===== config.mk =====
export PLATFORM = ihp-sg13g2
export DESIGN_NAME = dom_rand_gen_2ndorder
export DESIGN_NICKNAME = d
export VERILOG_FILES = /design/src/rtl/dom_rand_gen_2ndorder_pkg.sv /design/src/rtl/dom_rand_gen_2ndorder_lfsr32_adv8.sv /design/src/rtl/dom_rand_gen_2ndorder.sv
export SDC_FILE = /design/constraint.sdc
export NUM_CORES = 1
export LEC_CHECK = 0
export BUFFER_PORTS_ARGS = -buffer_cell sg13g2_buf_2
export CAP_MARGIN = 20
export CORE_AREA = 20 20 182 169
export DETAILED_ROUTE_END_ITERATION = 7
export DIE_AREA = 0 0 202 189
export PLACE_DENSITY = 0.65
export SYNTH_ARGS = -nofsm -noshare
export SYNTH_HDL_FRONTEND = slang
export SYNTH_SLANG_ARGS = --single-unit

===== constraint.sdc =====
create_clock -name clk_i -period 1.94 [get_ports clk_i]
set_input_delay 0.097 -clock clk_i [delete_from_list [all_inputs] [get_ports clk_i]]
set_output_delay 0.097 -clock clk_i [all_outputs]
set_load 0.01 [all_outputs]

===== src/rtl/dom_rand_gen_2ndorder_pkg.sv =====
// Shared constants and types for the 2nd-order DOM mask generator:
// lane geometry, LFSR taps, lane-derivation masks and the seeds that would zero a lane.
package dom_rand_gen_2ndorder_pkg;

  localparam int LANE_W    = 32;
  localparam int SHARE_W   = 8;
  localparam int ADV_STEPS = 8;

  // x^32 + x^22 + x^2 + x + 1 expressed as state bit taps
  localparam int TAP_A = 31;
  localparam int TAP_B = 21;
  localparam int TAP_C = 1;
  localparam int TAP_D = 0;

  localparam logic [LANE_W-1:0] LANE1_MASK = 32'h5A5A5A5A;
  localparam logic [LANE_W-1:0] LANE2_MASK = 32'hA5A5A5A5;

  localparam int NUM_FORBIDDEN = 3;
  localparam logic [NUM_FORBIDDEN-1:0][LANE_W-1:0] FORBIDDEN_SEEDS =
    {32'h0000_0000, LANE1_MASK, LANE2_MASK};

  typedef enum logic [1:0] {
    IDLE   = 2'd0,
    WARMUP = 2'd1,
    RUN    = 2'd2
  } state_e;

  // A seed is forbidden when it would leave one of the three lanes all-zero
  function automatic logic is_forbidden(input logic [LANE_W-1:0] seed);
    logic hit;
    hit = 1'b0;
    for (int i = 0; i < NUM_FORBIDDEN; i++) begin
      if (seed == FORBIDDEN_SEEDS[i]) hit = 1'b1;
    end
    return hit;
  endfunction

endpackage


===== src/rtl/dom_rand_gen_2ndorder_lfsr32_adv8.sv =====
// Combinational 8-step advance of one 32-bit Fibonacci LFSR lane.
module lfsr32_adv8
  import dom_rand_gen_2ndorder_pkg::*;
(
  input  logic [LANE_W-1:0] lane_cur,
  output logic [LANE_W-1:0] lane_adv
);

  logic [LANE_W-1:0] work;

  always_comb begin
    work = lane_cur;
    for (int i = 0; i < ADV_STEPS; i++) begin
      work = {work[LANE_W-2:0], work[TAP_A] ^ work[TAP_B] ^ work[TAP_C] ^ work[TAP_D]};
    end
    lane_adv = work;
  end

endmodule


===== src/rtl/dom_rand_gen_2ndorder.sv =====
// Fresh-mask generator for a 2nd-order DOM AND: three LFSR lanes seeded from one word,
// warmed up after each seed load, then advanced once per consumer handshake.
module dom_rand_gen_2ndorder
  import dom_rand_gen_2ndorder_pkg::*;
#(
  parameter int WARMUP_CYCLES = 4
)
(
  input  logic               clk_i,
  input  logic               rst_i,
  input  logic               seed_valid_i,
  input  logic [LANE_W-1:0]  seed_i,
  output logic               seed_ready_o,
  output logic               seed_err_o,
  output logic               rnd_valid_o,
  input  logic               rnd_ready_i,
  output logic [SHARE_W-1:0] Z0_o,
  output logic [SHARE_W-1:0] Z1_o,
  output logic [SHARE_W-1:0] Z2_o
);

  localparam logic [3:0] WARMUP_LAST = 4'(WARMUP_CYCLES - 1);

  state_e            state_q;
  logic [3:0]        warm_cnt_q;
  logic              seed_err_q;
  logic [LANE_W-1:0] lane_q   [3];
  logic [LANE_W-1:0] lane_adv [3];

  logic seed_offer;
  logic seed_accept;
  logic seed_reject;
  logic lane_advance;

  for (genvar g = 0; g < 3; g++) begin : g_lane
    lfsr32_adv8 u_adv (
      .lane_cur (lane_q[g]),
      .lane_adv (lane_adv[g])
    );
  end

  assign seed_ready_o = (state_q != WARMUP);
  assign rnd_valid_o  = (state_q == RUN);
  assign seed_err_o   = seed_err_q;

  assign Z0_o = lane_q[0][SHARE_W-1:0];
  assign Z1_o = lane_q[1][SHARE_W-1:0];
  assign Z2_o = lane_q[2][SHARE_W-1:0];

  assign seed_offer   = seed_valid_i & seed_ready_o;
  assign seed_accept  = seed_offer & ~is_forbidden(seed_i);
  assign seed_reject  = seed_offer &  is_forbidden(seed_i);
  assign lane_advance = (state_q == WARMUP) | ((state_q == RUN) & rnd_ready_i);

  // A seed load wins over a same-cycle handshake advance; the consumer still
  // takes the Z that was on the outputs during that cycle.
  always_ff @(posedge clk_i or posedge rst_i) begin
    if (rst_i) begin
      state_q    <= IDLE;
      warm_cnt_q <= '0;
      seed_err_q <= 1'b0;
      for (int i = 0; i < 3; i++) lane_q[i] <= '0;
    end else if (seed_accept) begin
      lane_q[0]  <= seed_i;
      lane_q[1]  <= seed_i ^ LANE1_MASK;
      lane_q[2]  <= seed_i ^ LANE2_MASK;
      seed_err_q <= 1'b0;
      state_q    <= WARMUP;
      warm_cnt_q <= '0;
    end else begin
      if (seed_reject) seed_err_q <= 1'b1;
      if (lane_advance) begin
        for (int i = 0; i < 3; i++) lane_q[i] <= lane_adv[i];
      end
      if (state_q == WARMUP) begin
        if (warm_cnt_q == WARMUP_LAST) begin
          state_q    <= RUN;
          warm_cnt_q <= '0;
        end else begin
          warm_cnt_q <= warm_cnt_q + 4'd1;
        end
      end
    end
  end

endmodule


After elaboration in Yosys (flattened, before gate mapping) --
Cells that the tools add are included.
Word-level totals: register bits after elaboration 103, logic and storage cells 112
Operators by class: add/sub/neg operators 1, eq/ne operators 6, muxes and demuxes 13, bitwise gates (word level) 80, reduce and logical (&&, ||, !) cells 6
Operators by type and width (count):
- two-way mux 96 bit | 2
- XOR 1 bit | 72
- equality test 32 x 31 -> 1 bit, second input constant | 1
- equality test 32 bit, second input constant | 1
- logical NOT 32 bit | 1
- NOT 16 bit | 2
- two-way mux 4 bit | 3
- nonzero test 2 bit | 4
- two-way mux 2 bit | 3
- two-way mux 1 bit | 5
- adder 4 x 1 -> 4 bit, second input constant | 1
- bitwise AND 1 bit | 4
- equality test 4 x 2 -> 1 bit, second input constant | 1
- equality test 2 x 1 -> 1 bit, second input constant | 1
- equality test 2 bit, second input constant | 1
- inequality test 2 x 1 -> 1 bit, second input constant | 1
- AND reduction 2 bit | 1
- NOT 1 bit | 1
- OR 1 bit | 1

Depth between registers and ports, before layout --
depth after elaboration 12, mapped depth 9

Hierarchy --
Synthesis repeated with hierarchy kept, for this count alone.
Unflattened totals: cell total of the unflattened synthesis 565, area, all modules 11479.7 µm²
By module, submodules not included:
- dom_rand_gen_2ndorder | times used 1, cells an instance 424, area each 9955.6 µm²
- lfsr32_adv8 | times used 3, cells an instance 47, area each 508.0 µm²

Worst setup path after synthesis --
No wires, ideal clock.
kind register -> register, start reg lane_q[83] (netlist name), end reg lane_q, in the netlist Z0_o[0], setup time 0.129 ns, arrival 1.159 ns, data required time 1.811 ns, slack 0.652 ns, stages on the path, launching flop included 8, buffers on the path 0, cells stage by stage dfrbpq_1 > xor2_1 > xnor2_1 > xor2_1 > xnor2_1 > xor2_1 > mux2_1 > nor3_1
On the way: word-level cells in the longest chain between the ends 10, elaborated cells between the ends (all ways) 14
RTL lines:
- start: declaration | RTL line dom_rand_gen_2ndorder.sv:27 | logic [LANE_W-1:0] lane_q [3];
- XOR 1 bit (*) (3 in series) | RTL line dom_rand_gen_2ndorder_lfsr32_adv8.sv:14 | work = {work[LANE_W-2:0], work[TAP_A] ^ work[TAP_B] ^ work[TAP_C] ^ work[TAP_D]};
- XOR 1 bit (4 in series) | RTL line dom_rand_gen_2ndorder_lfsr32_adv8.sv:14
- XOR 1 bit (*) | RTL line dom_rand_gen_2ndorder_lfsr32_adv8.sv:14
- two-way mux 96 bit (*) | RTL line dom_rand_gen_2ndorder.sv:72 | if (lane_advance) begin
- two-way mux 96 bit (*) | RTL line dom_rand_gen_2ndorder.sv:63 | end else if (seed_accept) begin
Mark *: on every way between the ends. The rest lies on a longest branch, timed or not. The select of a mux whose other input is x is not followed. A chain may end at the register's enable or synchronous reset.

Worst setup path in the final report --
start in seed_i[6], end reg lane_q[51] (netlist name)
On the way: word-level cells in the longest chain between the ends 7, elaborated cells between the ends (all ways) 10
RTL lines:
- start: declaration | RTL line dom_rand_gen_2ndorder.sv:12 | input logic [LANE_W-1:0] seed_i,
- equality test 32 bit | RTL line dom_rand_gen_2ndorder_pkg.sv:33 | if (seed == FORBIDDEN_SEEDS[i]) hit = 1'b1;
- two-way mux 1 bit (2 in series) | RTL line dom_rand_gen_2ndorder_pkg.sv:33
- two-way mux 1 bit (*) | RTL line dom_rand_gen_2ndorder_pkg.sv:33
- NOT 1 bit (*) | RTL line dom_rand_gen_2ndorder.sv:51 | assign seed_accept = seed_offer & ~is_forbidden(seed_i);
- bitwise AND 1 bit (*) | RTL line dom_rand_gen_2ndorder.sv:51
- two-way mux 96 bit or nonzero test 2 bit (tied branches)
Mark *: on every way between the ends. The rest lies on a longest branch, timed or not.

==> results.yml <==
status:
  status: "complete, but fails checks"
  failing_checks: "max-fanout violations"
timing:
  hold_viol_final: 0
  max_fanout_violation_count: 1
  max_freq_ghz: 0.567
  finalWorstPathRequiredPeriod_ps: 1760
  maxSlewHeadroom: 0.809
  post-route-period-util: 0.908
  worstMarginPinSlew_ps: 479
  finalSetupViolations: 0
  timing.final.max_slew_violations: 0
  worst_clock_skew_ps: 10.7
  fin_tns_setup_ps: 0
  grt_setup_unrepaired: "no"
floorplan:
  core.rowCount: 38
  initial_utilization: 0.438
  io-pin-count: 63
  die-area_mm2: 0.0382
  fp.dieH_um: 189
  design.core.area_mm2: 0.0232
  die_width_um: 202
  nWellTaps: 0
logic_synthesis:
  mappedNetlistArea_mm2: 0.0102
  mappedNetlistNets: 617
  netlist-cell-type-count: 28
  synthesis.yosys.warnings: 1
  synth_top_cell_by_area: "sg13g2_dfrbpq_1"
  ys_top_cells_by_area: "sg13g2_dfrbpq_1 50%, sg13g2_a21oi_1 6.7%, sg13g2_xnor2_1 6.6%, sg13g2_o21ai_1 5.8%, sg13g2_mux2_1 5.2%"
  synthCells: 581
  synth.top_cell.area_share: 0.495
  synth-seq-area-share: 0.495
  post_synth.cell_area_avg_um2: 17.5
  synth-seq-cells: 103
final_layout:
  multi_input_comb_area_mm2: 0.00447
  share_of_cells_above_drive_strength_1: 0.141
  fillCellCount: 1291
  layout.cells.most_common: "sg13g2_dfrbpq_1"
  layout_cell_area_excl_fill_mm2: 0.0116
  area.growth.synth_to_final_pct: 13.7
  design.final.nets: 718
  register_area_mm2: 0.00505
  final_cell_mix: "103 x sg13g2_dfrbpq_1, 74 x sg13g2_a21oi_1, 71 x sg13g2_buf_2"
  antenna_cells_inserted: 0
clock_tree:
  count_of_clock_tree_sinks: 103
  source_to_sink_clock_delay_at_the_later_pin_of_the_worst_skew_pair_ps: 300
  clk_transition_reported_paths_ps: 30
  clock_tree.buffer_depth: 2
  cts_htree_levels: 4
  tritoncts: "built"
  cts-buffers-inserted: 17
  cts_root_buf: "sg13g2_buf_8"
worst_setup_path:
  crit-reg2reg-capture: "Z0_o[0]$_DFFE_PP0P_"
  crit_path_cell_trace: "dlygate4sd3_1, buf_2, nor4_1, nand4_1, buf_4, o21ai_1, a21o_1, buf_2, buf_2, nor2_1, a21o_1"
  cp_slowest_cell: "sg13g2_dlygate4sd3_1"
  r2r_start: "lane_q[85]$_DFFE_PP0P_"
  timing.reg2reg.setup_slack_ps: 290
  worst_path_largest_cell_delay_ps: 360
  timing.critical_path.from_type: "input port"
  r2r.worst_path.cells: 7
  cp_num_buf_inv: 5
  critPathArrivalTime_ps: 1950
  crit_path_frequent_cell: "sg13g2_buf_2"
  timing.critical_path.fanout_max: 8
  timing_worst_setup_path_type: "input port to flip-flop"
  crit_path_end_kind: "flip-flop"
  worst-endpoint-required_ps: 2130
  path_delay_family: "buffers and inverters"
route:
  wl_mm: 21.8
  avgRoutedWirePerCell_um: 31.6
  dr.pass1.iters: 4
  route.detailed.vias_per_inst: 6.60
  drc: 0
  route.antenna.remaining_nets: 0
  dr.first_iter.drc_count: 225
  vias: 4548
global_route:
  grtUsageTotal: 0.0769
  first_global_vias: 4770
  wire_length_of_the_first_global_routing_pass_mm: 33.3
  grt.overflow.total: 0
  number_of_antenna_violations_at_the_first_check_in_global_routing: 0
  pin_count_of_the_biggest_net_entering_global_routing: 17
job:
  max-cap-violations: 0
placed_design:
  gp_congestion: 0.599
  port-buffer-count: 62
  post_dp_cell_area_mm2: 0.0107
  detailedPlacementHpwl_mm: 17.3
min_path:
  worst_hold_path_type: "input port to asynchronous set/reset pin"
routing by layer:
metal | up-vias | GRT usage | routed length (µm) | share of wire
Metal5 | - | 0 | 7 | 0.00032
Metal4 | 2 | 0.00290 | 690 | 0.032
Metal1 | 2265 | - | - | -
Metal3 | 113 | 0.136 | 10800 | 0.50
Metal2 | 2168 | 0.173 | 10300 | 0.47
worst register-to-register path, stage by stage, from the launching register on:
cell and delay [ps]:
sg13g2_dfrbpq_1 210, sg13g2_xnor2_1 110, sg13g2_xnor2_1 170, sg13g2_xor2_1 240, sg13g2_xnor2_1 230, sg13g2_xor2_1 220, sg13g2_mux2_1 200, sg13g2_nor3_1 130
registers in the layout, summed over array words and instances (netlist names):
signal and cells:
lane_q 72, Z0_o 8, Z1_o 8, Z2_o 8, warm_cnt_q 4, state_q 2
seed_err_o 1
synth_stat cells (all sizes together):
master  count
dfrbpq    103
a21oi      76
o21ai      65
buf        59
nand2b     50
xnor2      46
nor2       43
mux2       31
a21o       28
xor2       20
nand2      15
nand4      11
nor4        8
nor3        6
inv         5
nor2b       5
or4         3
a22oi       2
and3        2
or2         2
and2        1
area by class of cell:
cell class              instances  share of cell area
flip-flops and latches        103               0.436
inverters                       5             0.00251
clock buffers                  17              0.0647
repair buffers                141               0.106
multi-input cells             414               0.386
clock inverters                 9             0.00423
metrics by stage:
step	hold slack [ps]	instances	setup slack (ps)	utilization
after floorplan	169	581	652	-
after CTS	12.6	687	10.9	0.497
after detailed placement	268	656	46.5	0.459
after global placement	264	656	30.1	0.459
final	46.1	689	178	0.498
after global routing	15.1	689	95.9	0.498
timing repair:
action	in CTS	in global routing
resized for setup	0	1
endpoints found under the hold margin	5	1
hold buffers	5	1
endpoints found under the setup margin	0	56
setup buffers	0	1
cells by family after synthesis:
family / synth area share
AO/OA/AOI/OAI: 0.163
AND/OR/NAND/NOR: 0.126
flip-flops: 0.495
XOR/XNOR: 0.0941
buffers and inverters: 0.0659
multiplexers: 0.0556
worst max path at each step:
stage                                       from                      to  slack, ps  cells after the start
after detailed placement               seed_i[1]     Z2_o[0]$_DFFE_PP0P_         50                      9
after CTS                              seed_i[6]     Z2_o[0]$_DFFE_PP0P_         10                     10
after global routing                   seed_i[6]     Z2_o[7]$_DFFE_PP0P_        100                     11
after floorplan           lane_q[83]$_DFFE_PP0P_     Z0_o[0]$_DFFE_PP0P_        650                      7
final                                  seed_i[6]  lane_q[51]$_DFFE_PP0P_        180                     11
after global placement                 seed_i[1]     Z2_o[0]$_DFFE_PP0P_         30                      9
Power is left out: the tool's default activity adds up to more than one toggle a clock period on the data nets, which glitch-free logic cannot reach.
